$ cat config.mk
export PLATFORM = ihp-sg13g2
export DESIGN_NAME = dro_bank
export DESIGN_NICKNAME = d
export VERILOG_FILES = /design/src/rtl/dro_pkg.sv /design/src/rtl/dro_cell.sv /design/src/rtl/dro_bank.sv
export SDC_FILE = /design/constraint.sdc
export NUM_CORES = 1
export LEC_CHECK = 0
export BUFFER_PORTS_ARGS = -buffer_cell sg13g2_buf_2
export CELL_PAD_IN_SITES_DETAIL_PLACEMENT = 1
export CELL_PAD_IN_SITES_GLOBAL_PLACEMENT = 1
export CORE_AREA = 24 24 131 113
export CTS_CLUSTER_SIZE = 5
export DETAILED_ROUTE_END_ITERATION = 12
export DIE_AREA = 0 0 155 137
export PLACE_DENSITY_LB_ADDON = 0.12
export SLEW_MARGIN = 20
export SYNTH_ARGS = -nofsm -noshare
export SYNTH_HDL_FRONTEND = slang
export SYNTH_HIERARCHICAL = 1
export SYNTH_SLANG_ARGS = --single-unit
$ cat constraint.sdc
create_clock -name clk -period 1.17 [get_ports clk]
set_input_delay 0.351 -clock clk [delete_from_list [all_inputs] [get_ports clk]]
set_output_delay 0.351 -clock clk [all_outputs]
set_load 0.02 [all_outputs]
$ cat src/rtl/dro_pkg.sv
// Shared constants, state encoding and width helper for the DRO storage bank.
package dro_pkg;

    localparam int MODE_DRO  = 0;
    localparam int MODE_NDRO = 1;

    localparam int VIOL_HOLD = 0;
    localparam int VIOL_OVF  = 1;
    localparam int VIOL_W    = 2;

    typedef enum logic {
        ST_INIT  = 1'b0,
        ST_READY = 1'b1
    } bank_state_e;

    // Bits needed to hold 0..depth; never narrower than one bit.
    function automatic int cw_f(input int depth);
        return (depth < 1) ? 1 : $clog2(depth + 1);
    endfunction

endpackage

$ cat src/rtl/dro_cell.sv
// One storage channel: toggle-pulse detection, quantum count, toggle readout,
// hold-window tracking and sticky violation flags.
module dro_cell
    import dro_pkg::*;
#(
    parameter int DEPTH       = 1,
    parameter int MODE        = MODE_DRO,
    parameter int HOLD_CYCLES = 2,
    parameter int CW          = cw_f(DEPTH)
) (
    input  logic              clk,
    input  logic              reset,
    input  logic              ready,
    input  logic              set,
    input  logic              rd,
    input  logic              viol_clr,
    output logic              out,
    output logic [CW-1:0]     count,
    output logic [VIOL_W-1:0] viol
);

    localparam int              HCW     = cw_f(HOLD_CYCLES);
    localparam logic [CW-1:0]   DEPTH_C = CW'(DEPTH);
    localparam logic [HCW-1:0]  HOLD_C  = HCW'(HOLD_CYCLES);

    logic              set_q;
    logic              rd_q;
    logic              sp;
    logic              rp;
    logic [HCW-1:0]    last_s;
    logic [HCW-1:0]    last_r;
    logic [HCW-1:0]    last_s_next;
    logic [HCW-1:0]    last_r_next;
    logic [CW-1:0]     count_rd;
    logic [CW-1:0]     count_next;
    logic              out_next;
    logic [VIOL_W-1:0] viol_next;
    logic              hold_hit;
    logic              ovf_hit;

    assign sp = set ^ set_q;
    assign rp = rd ^ rd_q;

    // Read is resolved first on the pre-set count, then the set uses what the read left.
    always_comb begin
        count_rd    = count;
        count_next  = count;
        out_next    = out;
        last_s_next = last_s;
        last_r_next = last_r;
        hold_hit    = 1'b0;
        ovf_hit     = 1'b0;
        viol_next   = viol;

        if (ready) begin
            if (rp && (count != '0)) begin
                out_next = ~out;
                if (MODE == MODE_DRO) begin
                    count_rd = count - CW'(1);
                end
            end
            count_next = count_rd;
            if (sp) begin
                if (count_rd < DEPTH_C) begin
                    count_next = count_rd + CW'(1);
                end else begin
                    ovf_hit = 1'b1;
                end
            end

            hold_hit = (sp && rp) || (rp && (last_s < HOLD_C)) || (sp && (last_r < HOLD_C));

            if (sp) begin
                last_s_next = '0;
            end else if (last_s < HOLD_C) begin
                last_s_next = last_s + HCW'(1);
            end
            if (rp) begin
                last_r_next = '0;
            end else if (last_r < HOLD_C) begin
                last_r_next = last_r + HCW'(1);
            end
        end

        // A violation raised in the clearing cycle must survive the clear.
        if (viol_clr) begin
            viol_next = '0;
        end
        viol_next[VIOL_HOLD] = viol_next[VIOL_HOLD] | hold_hit;
        viol_next[VIOL_OVF]  = viol_next[VIOL_OVF]  | ovf_hit;
    end

    always_ff @(posedge clk) begin
        set_q <= set;
        rd_q  <= rd;
        if (reset) begin
            out    <= 1'b0;
            count  <= '0;
            last_s <= HOLD_C;
            last_r <= HOLD_C;
            viol   <= '0;
        end else begin
            out    <= out_next;
            count  <= count_next;
            last_s <= last_s_next;
            last_r <= last_r_next;
            viol   <= viol_next;
        end
    end

endmodule

$ cat src/rtl/dro_bank.sv
// Bank of independent DRO/NDRO storage channels behind a post-reset
// initialisation delay; pulses arriving before ready are dropped.
module dro_bank
    import dro_pkg::*;
#(
    parameter int CHANNELS     = 4,
    parameter int DEPTH        = 1,
    parameter int MODE         = MODE_DRO,
    parameter int HOLD_CYCLES  = 2,
    parameter int BEGIN_CYCLES = 8
) (
    input  logic                            clk,
    input  logic                            reset,
    input  logic [CHANNELS-1:0]             set,
    input  logic [CHANNELS-1:0]             rd,
    input  logic                            viol_clr,
    output logic [CHANNELS-1:0]             out,
    output logic [CHANNELS*cw_f(DEPTH)-1:0] count,
    output logic                            ready,
    output logic [CHANNELS-1:0]             viol_hold,
    output logic [CHANNELS-1:0]             viol_ovf
);

    localparam int CW  = cw_f(DEPTH);
    localparam int ICW = cw_f(BEGIN_CYCLES);

    bank_state_e    state;
    bank_state_e    state_next;
    logic [ICW-1:0] init_cnt;
    logic [ICW-1:0] init_cnt_next;
    logic [VIOL_W-1:0] viol_ch [CHANNELS];

    always_ff @(posedge clk) begin
        if (reset) begin
            state    <= ST_INIT;
            init_cnt <= '0;
        end else begin
            state    <= state_next;
            init_cnt <= init_cnt_next;
        end
    end

    // Ready is reached on the BEGIN_CYCLES-th edge after reset is released.
    always_comb begin
        state_next    = state;
        init_cnt_next = init_cnt;
        case (state)
            ST_INIT: begin
                if (int'(init_cnt) + 1 >= BEGIN_CYCLES) begin
                    state_next = ST_READY;
                end else begin
                    init_cnt_next = init_cnt + ICW'(1);
                end
            end
            ST_READY: begin
                state_next = ST_READY;
            end
        endcase
    end

    assign ready = (state == ST_READY);

    for (genvar i = 0; i < CHANNELS; i++) begin : g_ch
        dro_cell #(
            .DEPTH       (DEPTH),
            .MODE        (MODE),
            .HOLD_CYCLES (HOLD_CYCLES),
            .CW          (CW)
        ) u_cell (
            .clk      (clk),
            .reset    (reset),
            .ready    (ready),
            .set      (set[i]),
            .rd       (rd[i]),
            .viol_clr (viol_clr),
            .out      (out[i]),
            .count    (count[i*CW +: CW]),
            .viol     (viol_ch[i])
        );

        assign viol_hold[i] = viol_ch[i][VIOL_HOLD];
        assign viol_ovf[i]  = viol_ch[i][VIOL_OVF];
    end

endmodule

==> metrics.log, run 1 <==
INFO  metric synth_largest_type_area_fraction = 58.6%
INFO  metric max-clock-path-buffers = 2
INFO  metric drt_first_iter_violations = 80
INFO  metric synth.distinct_cells = 23
INFO  metric cts_hold_buf = 0
INFO  metric cts-resized-gates = 0
INFO  metric finalCriticalPeriod = 1030 ps
INFO  metric cts.root.buffer_cell = sg13g2_buf_4
INFO  metric cts_htree_levels = 3
INFO  metric first_pass_grt_wire_length = 10,200 um
INFO  metric place.port_buffers = 27
INFO  metric grt_pass1_vias = 1,750
INFO  metric timing.critical_path.to = ready
INFO  metric hpwl = 4780 um
INFO  metric antenna_found_initial = 0
INFO  metric critical_path.startpoint = ready
INFO  metric total_power_density_per_cell_area = 617 mW/mm2
INFO  metric post-cts-setup-buffer-count = 0
INFO  metric run_status = complete, no violations
INFO  metric route.detailed.drc = 0
INFO  metric nWellTaps = 0
INFO  metric cap_violations = 0
INFO  metric grt_use_total = 4.20%
INFO  metric layout_worst_path_cycle_share = 88.2%
INFO  metric r2r.worst_path.cells = 4
INFO  metric worstSkewPairLatency = 230 ps
INFO  metric ys_seq_elements = 45
INFO  metric rows = 22
INFO  metric grt_overflow = 0
INFO  metric floorplan.die.height = 137 um
INFO  metric critical_path.endpoint_type = output port
INFO  metric largest_net_degree_at_the_start_of_global_routing = 9
INFO  metric reg2reg_to = g_ch[0].u_cell/out
INFO  metric synth.cell_area = 0.00376 mm2
INFO  metric drt.antenna.violating_nets = 0
INFO  metric finalClockSkew = 1.82 ps
INFO  metric fraction_of_final_layout_cells_with_drive_strength_greater_than_1 = 14.5%
INFO  metric synthFlopType = sg13g2_dfrbpq_1
INFO  metric p_total = 0.00282 W
INFO  metric crit_path_max_fanout = 7
INFO  metric finalHoldWorstSlack = 219 ps
INFO  metric fmax = 0.969 GHz
INFO  metric finalMaxSlewViolations = 0
INFO  metric max_fanout_violation_count = 0
INFO  metric areaGrowthSynthToFinish = 21.5%
INFO  metric cts_tree = built
INFO  metric grt_setup_unrepaired = no
INFO  metric timing.max_slew.rel_slack = 89.0%
INFO  metric drt-pass1-iter-count = 4
INFO  metric io-pin-count = 28
INFO  metric finalCoreUtilization = 51.6%
INFO  metric cts_made_buffers = 9
INFO  metric yosys_warnings = 7
INFO  metric via_per_inst = 5.37
INFO  metric clock-sinks = 45
INFO  metric worst_r2r_startpoint = ready
INFO  metric synth.cells.most_frequent = sg13g2_dfrbpq_1 (45), sg13g2_a21oi_1 (23), sg13g2_nor2_1 (17)
INFO  metric die-width = 155 um
INFO  metric die_area = 0.0212 mm2
INFO  metric total_core_area = 0.00886 mm2
INFO  metric critical_path_start_type = flip-flop
INFO  metric rrSetupSlack = 280 ps
INFO  metric report.final.setup_viol = 0
INFO  metric worstPathArrival = 680 ps
INFO  metric critPathKind = reg2out
INFO  metric tns = 0 ps
INFO  metric routabilityCongestion = 0.489
INFO  metric synth_top_cells_by_area = sg13g2_dfrbpq_1 (59%), sg13g2_a21oi_1 (5.6%), sg13g2_nand2b_1 (3.9%)
INFO  metric final_nets = 306
INFO  metric ys_seq_area_share = 58.6%
INFO  metric number_of_instances_in_the_synthesized_netlist = 205
INFO  metric measured_slew_at_the_worst_slew_check_pin = 277 ps
INFO  metric clk_transition_reported_paths = 40 ps
INFO  metric synthMostInstantiatedCell = sg13g2_dfrbpq_1
INFO  metric leakage = 260 nW
INFO  metric drt-total-wl = 6080 um
INFO  metric initial_core_util = 42.4%
INFO  metric vdd_drop_max = 3.36 mV
INFO  metric n_antenna_cell = 0
INFO  metric num_vias = 1,589
INFO  metric worstPathRequired = 820 ps
INFO  metric synth.avg_cell_area = 18.3 um2
INFO  metric synthDominantAreaCellType = sg13g2_dfrbpq_1
INFO  metric hp-class = in2reg
INFO  metric wl_per_cell = 20.6 um
INFO  metric timing.final.hold_violations = 0
-- flip-flops by register name, indices dropped and copies added, names as in the netlist --
register	cells
g_ch.u_cell/last_s	8
g_ch.u_cell/count	4
g_ch.u_cell/set_q	4
ready	1
g_ch.u_cell/viol	8
g_ch.u_cell/rd_q	4
g_ch.u_cell/last_r	8
init_cnt	4
g_ch.u_cell/out	4
-- worst max-delay path, stage by stage, from the launching register on --
cell,delay [ps]
sg13g2_dfrbpq_1,210
sg13g2_buf_2,130
sg13g2_buf_2,120
-- worst min path at each step --
stage	slack, ps	from	to	cells after the start
after global placement	280	init_cnt[3]	init_cnt[3]	1
final	220	rd[3]	g_ch[3].u_cell/rd_q	1
after floorplan	260	init_cnt[3]	init_cnt[3]	1
after CTS	210	rd[3]	g_ch[3].u_cell/rd_q	1
after global routing	190	rd[2]	g_ch[2].u_cell/rd_q	1
after detailed placement	280	init_cnt[3]	init_cnt[3]	1
-- cells in the final DEF (no fill, tap or decap) --
master            n
sg13g2_a21o_1     8
sg13g2_nand4_1    8
sg13g2_o21ai_1   16
sg13g2_a21oi_1   23
sg13g2_buf_1      6
sg13g2_nor2b_1    9
sg13g2_nand3_1    2
sg13g2_nand3b_1   3
sg13g2_nand2b_1  16
sg13g2_mux2_1     4
sg13g2_and2_1     4
sg13g2_xor2_1     4
sg13g2_nor2_2     1
sg13g2_tiehi     45
sg13g2_dfrbpq_1  45
sg13g2_nor3_1     3
sg13g2_and4_1     1
sg13g2_and3_1     1
sg13g2_nor4_1     4
sg13g2_nor2_1    17
sg13g2_nand2_1    9
sg13g2_buf_2     31
sg13g2_buf_8      2
sg13g2_buf_4      9
sg13g2_inv_1     13
sg13g2_xnor2_1    8
sg13g2_a221oi_1   4
-- metal layers --
metal / part of all wire (%) / track usage (%) / wire length [um] / vias to the layer above
Metal1: - / - / - / 889
Metal2: 56 / 10.4 / 3410 / 692
Metal3: 43 / 6.76 / 2620 / 8
Metal4: 0.99 / 0 / 60 / 0
Metal5: 0 / 0 / 0 / -
-- through the flow --
step / setup slack [ps] / std cells / cell area [um2]
after floorplan: 46.9 / 245 / 4050
after global placement: 122 / 284 / 4420
after detailed placement: 96.4 / 284 / 4420
after CTS: 54.5 / 296 / 4570
after global routing: 53.1 / 296 / 4570
final: 138 / 296 / 4570
-- cell families (layout without fill, tap and decap cells) --
| kind of cell | count (synthesis) | after routing | share of synthesized area (%) |
|---|---|---|---|
| and+or+nand+nor | 78 | 78 | 18.7 |
| AOI/OAI and AO/OA | 51 | 51 | 13.7 |
| DFF | 45 | 45 | 58.6 |
| xor gates and xnor gates | 12 | 12 | 4.63 |
| buffers and inverters | 10 | 61 | 1.45 |
| other | 5 | 45 | 0.965 |
| muxes | 4 | 4 | 1.93 |
-- power breakdown --
part / switching, W / internal (W)
clock network: 0.000332 / 0.000290
logic: 0.0000823 / 0.0000515
registers: 0.0000114 / 0.00205
total: 0.000426 / 0.00239
-- layout make-up --
type	instances	area (um2)
Multi-Input combinational cell	145	1460
Clock inverter	3	16.3
Inverter	10	54.4
Clock buffer	9	131
Timing Repair Buffer	39	372
Sequential cell	45	2200
Fill cell	604	4290
Tie cell	45	327
Power figures use the tool's default switching activity.
==> run 2: changes to the inputs <==
--- a/config.mk
+++ b/config.mk
@@ -12,7 +12,7 @@
 export CTS_CLUSTER_SIZE = 5
 export DETAILED_ROUTE_END_ITERATION = 12
 export DIE_AREA = 0 0 155 137
-export PLACE_DENSITY_LB_ADDON = 0.12
+export PLACE_DENSITY_LB_ADDON = 0.08
 export SLEW_MARGIN = 20
 export SYNTH_ARGS = -nofsm -noshare
 export SYNTH_HDL_FRONTEND = slang
==> run 2 against run 1 <==
Compared with the run above: clock power is 1% higher; fmax decreased by 0.76%; sequential cell count unchanged; design area fell by 0.52%; worst hold slack got worse by 5.5 ps; critical path depth unchanged; total power up 0.23%; register-to-register slack about the same; first-iteration DRC count up 5.0%; clock skew grew 3.8 ps; die area unchanged; via count grew 0.31%.
==> metrics.log, run 2 (synthesized netlist as in run 1, its figures left out) <==
INFO  metric run_status = complete, no violations
INFO  metric rows = 22
INFO  metric layout_worst_path_cycle_share = 88.9%
INFO  metric worstSkewPairLatency = 230 ps
INFO  metric via_per_inst = 5.39
INFO  metric final_nets = 306
INFO  metric routabilityCongestion = 0.485
INFO  metric hpwl = 5090 um
INFO  metric finalClockSkew = 5.60 ps
INFO  metric max-clock-path-buffers = 2
INFO  metric measured_slew_at_the_worst_slew_check_pin = 296 ps
INFO  metric grt_overflow = 0
INFO  metric nWellTaps = 0
INFO  metric worstPathArrival = 690 ps
INFO  metric report.final.setup_viol = 0
INFO  metric num_vias = 1,594
INFO  metric vdd_drop_max = 4.48 mV
INFO  metric n_antenna_cell = 0
INFO  metric critical_path_start_type = flip-flop
INFO  metric antenna_found_initial = 0
INFO  metric critPathKind = reg2out
INFO  metric total_core_area = 0.00886 mm2
INFO  metric fillerInstances = 618
INFO  metric cap_violations = 0
INFO  metric cts.root.buffer_cell = sg13g2_buf_4
INFO  metric first_pass_grt_wire_length = 10,900 um
INFO  metric drt.antenna.violating_nets = 0
INFO  metric die_area = 0.0212 mm2
INFO  metric p_total = 0.00283 W
INFO  metric finalMaxSlewViolations = 0
INFO  metric die-width = 155 um
INFO  metric timing.max_slew.rel_slack = 88.2%
INFO  metric fraction_of_final_layout_cells_with_drive_strength_greater_than_1 = 14.5%
INFO  metric clk_transition_reported_paths = 50 ps
INFO  metric drt_first_iter_violations = 84
INFO  metric leakage = 259 nW
INFO  metric drt-pass1-iter-count = 4
INFO  metric clock-sinks = 45
INFO  metric grt_use_total = 4.59%
INFO  metric grt_setup_unrepaired = no
INFO  metric finalCriticalPeriod = 1040 ps
INFO  metric cts_hold_buf = 0
INFO  metric total_power_density_per_cell_area = 622 mW/mm2
INFO  metric drt-total-wl = 6490 um
INFO  metric worstPathRequired = 820 ps
INFO  metric tns = 0 ps
INFO  metric fmax = 0.961 GHz
INFO  metric io-pin-count = 28
INFO  metric crit_path_max_fanout = 7
INFO  metric layout.cells.most_common = sg13g2_tiehi
INFO  metric initial_core_util = 42.4%
INFO  metric hp-class = in2reg
INFO  metric timing.final.hold_violations = 0
INFO  metric place.port_buffers = 27
INFO  metric areaGrowthSynthToFinish = 20.9%
INFO  metric final_cell_mix = sg13g2_tiehi (45), sg13g2_dfrbpq_1 (44), sg13g2_buf_2 (31)
INFO  metric cts_htree_levels = 3
INFO  metric grt_pass1_vias = 1,758
INFO  metric wl_per_cell = 21.9 um
INFO  metric route.detailed.drc = 0
INFO  metric cts_made_buffers = 9
INFO  metric largest_net_degree_at_the_start_of_global_routing = 9
INFO  metric cts_tree = built
INFO  metric critical_path.endpoint_type = output port
INFO  metric floorplan.die.height = 137 um
INFO  metric reg.largest.list = g_ch.u_cell/last_r (8), g_ch.u_cell/last_s (8), g_ch.u_cell/viol (8)
INFO  metric max_fanout_violation_count = 0
-- run 2: cell count changes in the layout (fill, tap and decap cells not counted) --
cell,delta
sg13g2_buf_8,-2
sg13g2_buf_4,+1
sg13g2_dfrbpq_2,+1
sg13g2_dfrbpq_1,-1
sg13g2_buf_1,+1
-- run 2: cell type report --
cell class | count | area (um2) | area share (%)
inverter | 10 | 54.4 | 1.20
sequential | 45 | 2210 | 48.5
tie | 45 | 327 | 7.19
timing repair buffer | 39 | 347 | 7.62
clock buffer | 9 | 131 | 2.87
clock inverter | 3 | 16.3 | 0.359
multi-input combinational | 145 | 1460 | 32.2
-- run 2: report_power, final --
| part | switching, W | internal [W] | total (W) |
|---|---|---|---|
| Clock | 0.000341 | 0.000290 | 0.000631 |
| Combinational | 0.0000838 | 0.0000471 | 0.000131 |
| Sequential | 0.0000119 | 0.00205 | 0.00206 |
| Total | 0.000436 | 0.00239 | 0.00283 |
-- run 2: path summary, 6_finish.rpt --
path                                  start                        to  slack, ps  cells past startpoint
worst max-delay path                  ready                     ready        130                      2
worst min-delay path                  rd[2]       g_ch[2].u_cell/rd_q        210                      1
worst max register to register        ready  g_ch[1].u_cell/last_s[0]        270                      5
worst min register to register  init_cnt[3]               init_cnt[3]        300                      1
-- run 2: critical path, stage by stage (launching register included) --
cell             delay [ps]
sg13g2_dfrbpq_2         230
sg13g2_buf_4            130
sg13g2_buf_2            110
-- run 2: through the flow --
stage | area (um2) | setup slack [ps] | util (%) | instances | hold WS (ps)
after floorplan | 4050 | 46.9 | - | 245 | 265
after global placement | 4390 | 108 | 49.5 | 284 | 276
after detailed placement | 4390 | 78.5 | 49.5 | 284 | 289
after CTS | 4540 | 24.8 | 51.2 | 296 | 200
after global routing | 4550 | 52.9 | 51.3 | 296 | 180
final | 4550 | 130 | 51.3 | 296 | 213
-- run 2: what timing repair did --
action / 4_1_cts / 5_1_grt
hold endpoints to repair: 0 / 0
setup buffers: 0 / 0
resized for setup: 0 / 2
setup endpoints to repair: 0 / 1
-- run 2: metal layers --
metal   up-vias  share of wire (%)  global-route usage (%)  wire (um)
Metal1      887                  -                       -          -
Metal2      695                 56                    11.2       3610
Metal3       12                 44                    7.50       2840
Metal4        0               0.66                       0         43
Metal5        -                  0                       0          0
==> run 3: changes to the inputs <==
--- a/config.mk
+++ b/config.mk
@@ -8,11 +8,11 @@
 export BUFFER_PORTS_ARGS = -buffer_cell sg13g2_buf_2
 export CELL_PAD_IN_SITES_DETAIL_PLACEMENT = 1
 export CELL_PAD_IN_SITES_GLOBAL_PLACEMENT = 1
-export CORE_AREA = 24 24 131 113
+export CORE_AREA = 24 24 127 109
 export CTS_CLUSTER_SIZE = 5
 export DETAILED_ROUTE_END_ITERATION = 12
-export DIE_AREA = 0 0 155 137
-export PLACE_DENSITY_LB_ADDON = 0.08
+export DIE_AREA = 0 0 151 133
+export PLACE_DENSITY_LB_ADDON = 0.1
 export SLEW_MARGIN = 20
 export SYNTH_ARGS = -nofsm -noshare
 export SYNTH_HDL_FRONTEND = slang
==> run 3 against run 2 <==
Compared with the run above: fmax is 1.7% lower; combinational power hardly changed; final cell count stayed put; total power is 0.70% lower; critical path depth stayed put; clock-buffer cell count stayed put; sequential power hardly changed; global-route usage is 0.11 points higher; worst setup slack worse by 18 ps; register-to-register slack worse by 90 ps; clock skew is 0.61 ps lower; via count is 1.1% lower.
==> metrics.log, run 3 (synthesized netlist as in run 1, its figures left out) <==
INFO  metric run_status = complete, no violations
INFO  metric dp_slack = 101 ps
INFO  metric hp-start = rd[0]
INFO  metric drt.antenna.violating_nets = 0
INFO  metric critPathKind = reg2out
INFO  metric critical_path_start_type = flip-flop
INFO  metric fillerInstances = 551
INFO  metric rrSetupSlack = 180 ps
INFO  metric worst_hold_path.endpoint = g_ch[0].u_cell/rd_q
INFO  metric largest_net_degree_at_the_start_of_global_routing = 9
INFO  metric worst_r2r_startpoint = ready
INFO  metric die_area = 0.0201 mm2
INFO  metric die-width = 151 um
INFO  metric detail_route.wirelength.metal2 = 3630 um
INFO  metric vdd_drop_max = 3.40 mV
INFO  metric antenna_found_initial = 0
INFO  metric routabilityCongestion = 0.454
INFO  metric via_per_inst = 5.32
INFO  metric first_pass_grt_wire_length = 10,300 um
INFO  metric leakage = 217 nW
INFO  metric cts_made_buffers = 9
INFO  metric post_dp_area = 0.00440 mm2
INFO  metric initial_core_util = 46.1%
INFO  metric crit_path_max_fanout = 8
INFO  metric timing.final.hold_violations = 0
INFO  metric clk_transition_reported_paths = 50 ps
INFO  metric worstPathRequired = 820 ps
INFO  metric r2r.worst_path.cells = 5
INFO  metric clock-sinks = 45
INFO  metric cap_violations = 0
INFO  metric grt_overflow = 0
INFO  metric io-pin-count = 28
INFO  metric holdPathStages = 1
INFO  metric final_cell_mix = sg13g2_dfrbpq_1 (45), sg13g2_tiehi (45), sg13g2_buf_2 (29)
INFO  metric finalCriticalPeriod = 1060 ps
INFO  metric report.final.setup_viol = 0
INFO  metric areaGrowthSynthToFinish = 21.0%
INFO  metric grt_setup_unrepaired = no
INFO  metric measured_slew_at_the_worst_slew_check_pin = 264 ps
INFO  metric finalClockSkew = 4.99 ps
INFO  metric route.metal4.wl = 34 um
INFO  metric drt-pass1-iter-count = 3
INFO  metric final_nets = 306
INFO  metric floorplan.die.height = 133 um
INFO  metric critical_path.endpoint_type = output port
INFO  metric num_vias = 1,576
INFO  metric worstSkewPairLatency = 230 ps
INFO  metric grt_use_total = 4.70%
INFO  metric worstPathArrival = 710 ps
INFO  metric total_power_density_per_cell_area = 617 mW/mm2
INFO  metric finalMaxSlewViolations = 0
INFO  metric reg2reg_to = g_ch[0].u_cell/last_s[0]
INFO  metric max_fanout_violation_count = 0
INFO  metric total_core_area = 0.00815 mm2
INFO  metric place.port_buffers = 27
INFO  metric drt_first_iter_violations = 80
INFO  metric nWellTaps = 0
INFO  metric fraction_of_final_layout_cells_with_drive_strength_greater_than_1 = 13.5%
INFO  metric rows = 21
INFO  metric route.detailed.drc = 0
INFO  metric n_antenna_cell = 0
INFO  metric dr_wl_metal3 = 2680 um
INFO  metric fmax = 0.945 GHz
INFO  metric final_design_area_no_fill = 0.00455 mm2
INFO  metric timing.max_slew.rel_slack = 89.5%
INFO  metric wl_per_cell = 21.4 um
INFO  metric drt-total-wl = 6340 um
INFO  metric hp-class = in2reg
INFO  metric cts_tree = built
INFO  metric hpwl = 5030 um
INFO  metric cts_htree_levels = 3
INFO  metric reg.largest.list = g_ch.u_cell/last_r (8), g_ch.u_cell/last_s (8), g_ch.u_cell/viol (8)
INFO  metric p_total = 0.00281 W
INFO  metric layout_worst_path_cycle_share = 90.5%
INFO  metric fin_ws = 112 ps
INFO  metric finalCoreUtilization = 55.8%
INFO  metric max-clock-path-buffers = 2
INFO  metric tns = 0 ps
INFO  metric grt_pass1_vias = 1,757
INFO  metric cts.root.buffer_cell = sg13g2_buf_4
## run 3: cell types whose count changed in the layout (fill, tap and decap cells not counted)
cell             change
sg13g2_buf_1         +2
sg13g2_buf_2         -2
sg13g2_buf_4         -1
sg13g2_buf_8         +1
sg13g2_dfrbpq_1      +1
sg13g2_dfrbpq_2      -1
## run 3: routing by layer
metal   GRT usage (%)  vias up  share of wire [%]
Metal2           11.4      683                 57
Metal1              -      887                  -
Metal5              0        -                  0
Metal3           7.78        6                 42
Metal4              0        0               0.54
## run 3: final cells by class
cell class                 instances  area, um2  area share, %
multi-input combinational        145       1460           32.2
inverter                          10       54.4           1.20
sequential                        45       2200           48.5
timing repair buffer              39        352           7.74
clock inverter                     3       16.3          0.359
clock buffer                       9        131           2.87
tie                               45        327           7.18
## run 3: worst max-delay path: stages (launching register included)
cell             delay [ps]
sg13g2_dfrbpq_1         220
sg13g2_buf_2            140
sg13g2_buf_2            120
## run 3: repair_timing
| action | in CTS | in global routing |
|---|---|---|
| hold buffers | 0 | 0 |
| setup buffers | 0 | 0 |
| setup endpoints to repair | 0 | 1 |
| resized for setup | 0 | 1 |
| hold endpoints to repair | 0 | 0 |
## run 3: where the power goes
| group | total, W | switching, W | internal [W] |
|---|---|---|---|
| Combinational | 0.000133 | 0.0000846 | 0.0000487 |
| Clock | 0.000607 | 0.000318 | 0.000290 |
| Sequential | 0.00207 | 0.0000125 | 0.00205 |
| Total | 0.00281 | 0.000415 | 0.00239 |
## run 3: through the flow
| stage | cells | hold WS (ps) |
|---|---|---|
| 2_1_floorplan | 245 | 265 |
| 3_3_place_gp | 284 | 277 |
| 3_5_place_dp | 284 | 294 |
| 4_1_cts | 296 | 204 |
| 5_1_grt | 296 | 182 |
| 6_report | 296 | 217 |
## run 3: worst max path at each step
| stage | startpoint | slack [ps] | end | cells after the start |
|---|---|---|---|---|
| 2_1_floorplan | ready | 50 | g_ch[1].u_cell/out | 3 |
| 3_3_place_gp | rd[2] | 130 | g_ch[2].u_cell/out | 4 |
| 3_5_place_dp | rd[0] | 100 | g_ch[0].u_cell/out | 4 |
| 4_1_cts | ready | 30 | ready | 2 |
| 5_1_grt | ready | 10 | ready | 2 |
| 6_report | ready | 110 | ready | 2 |
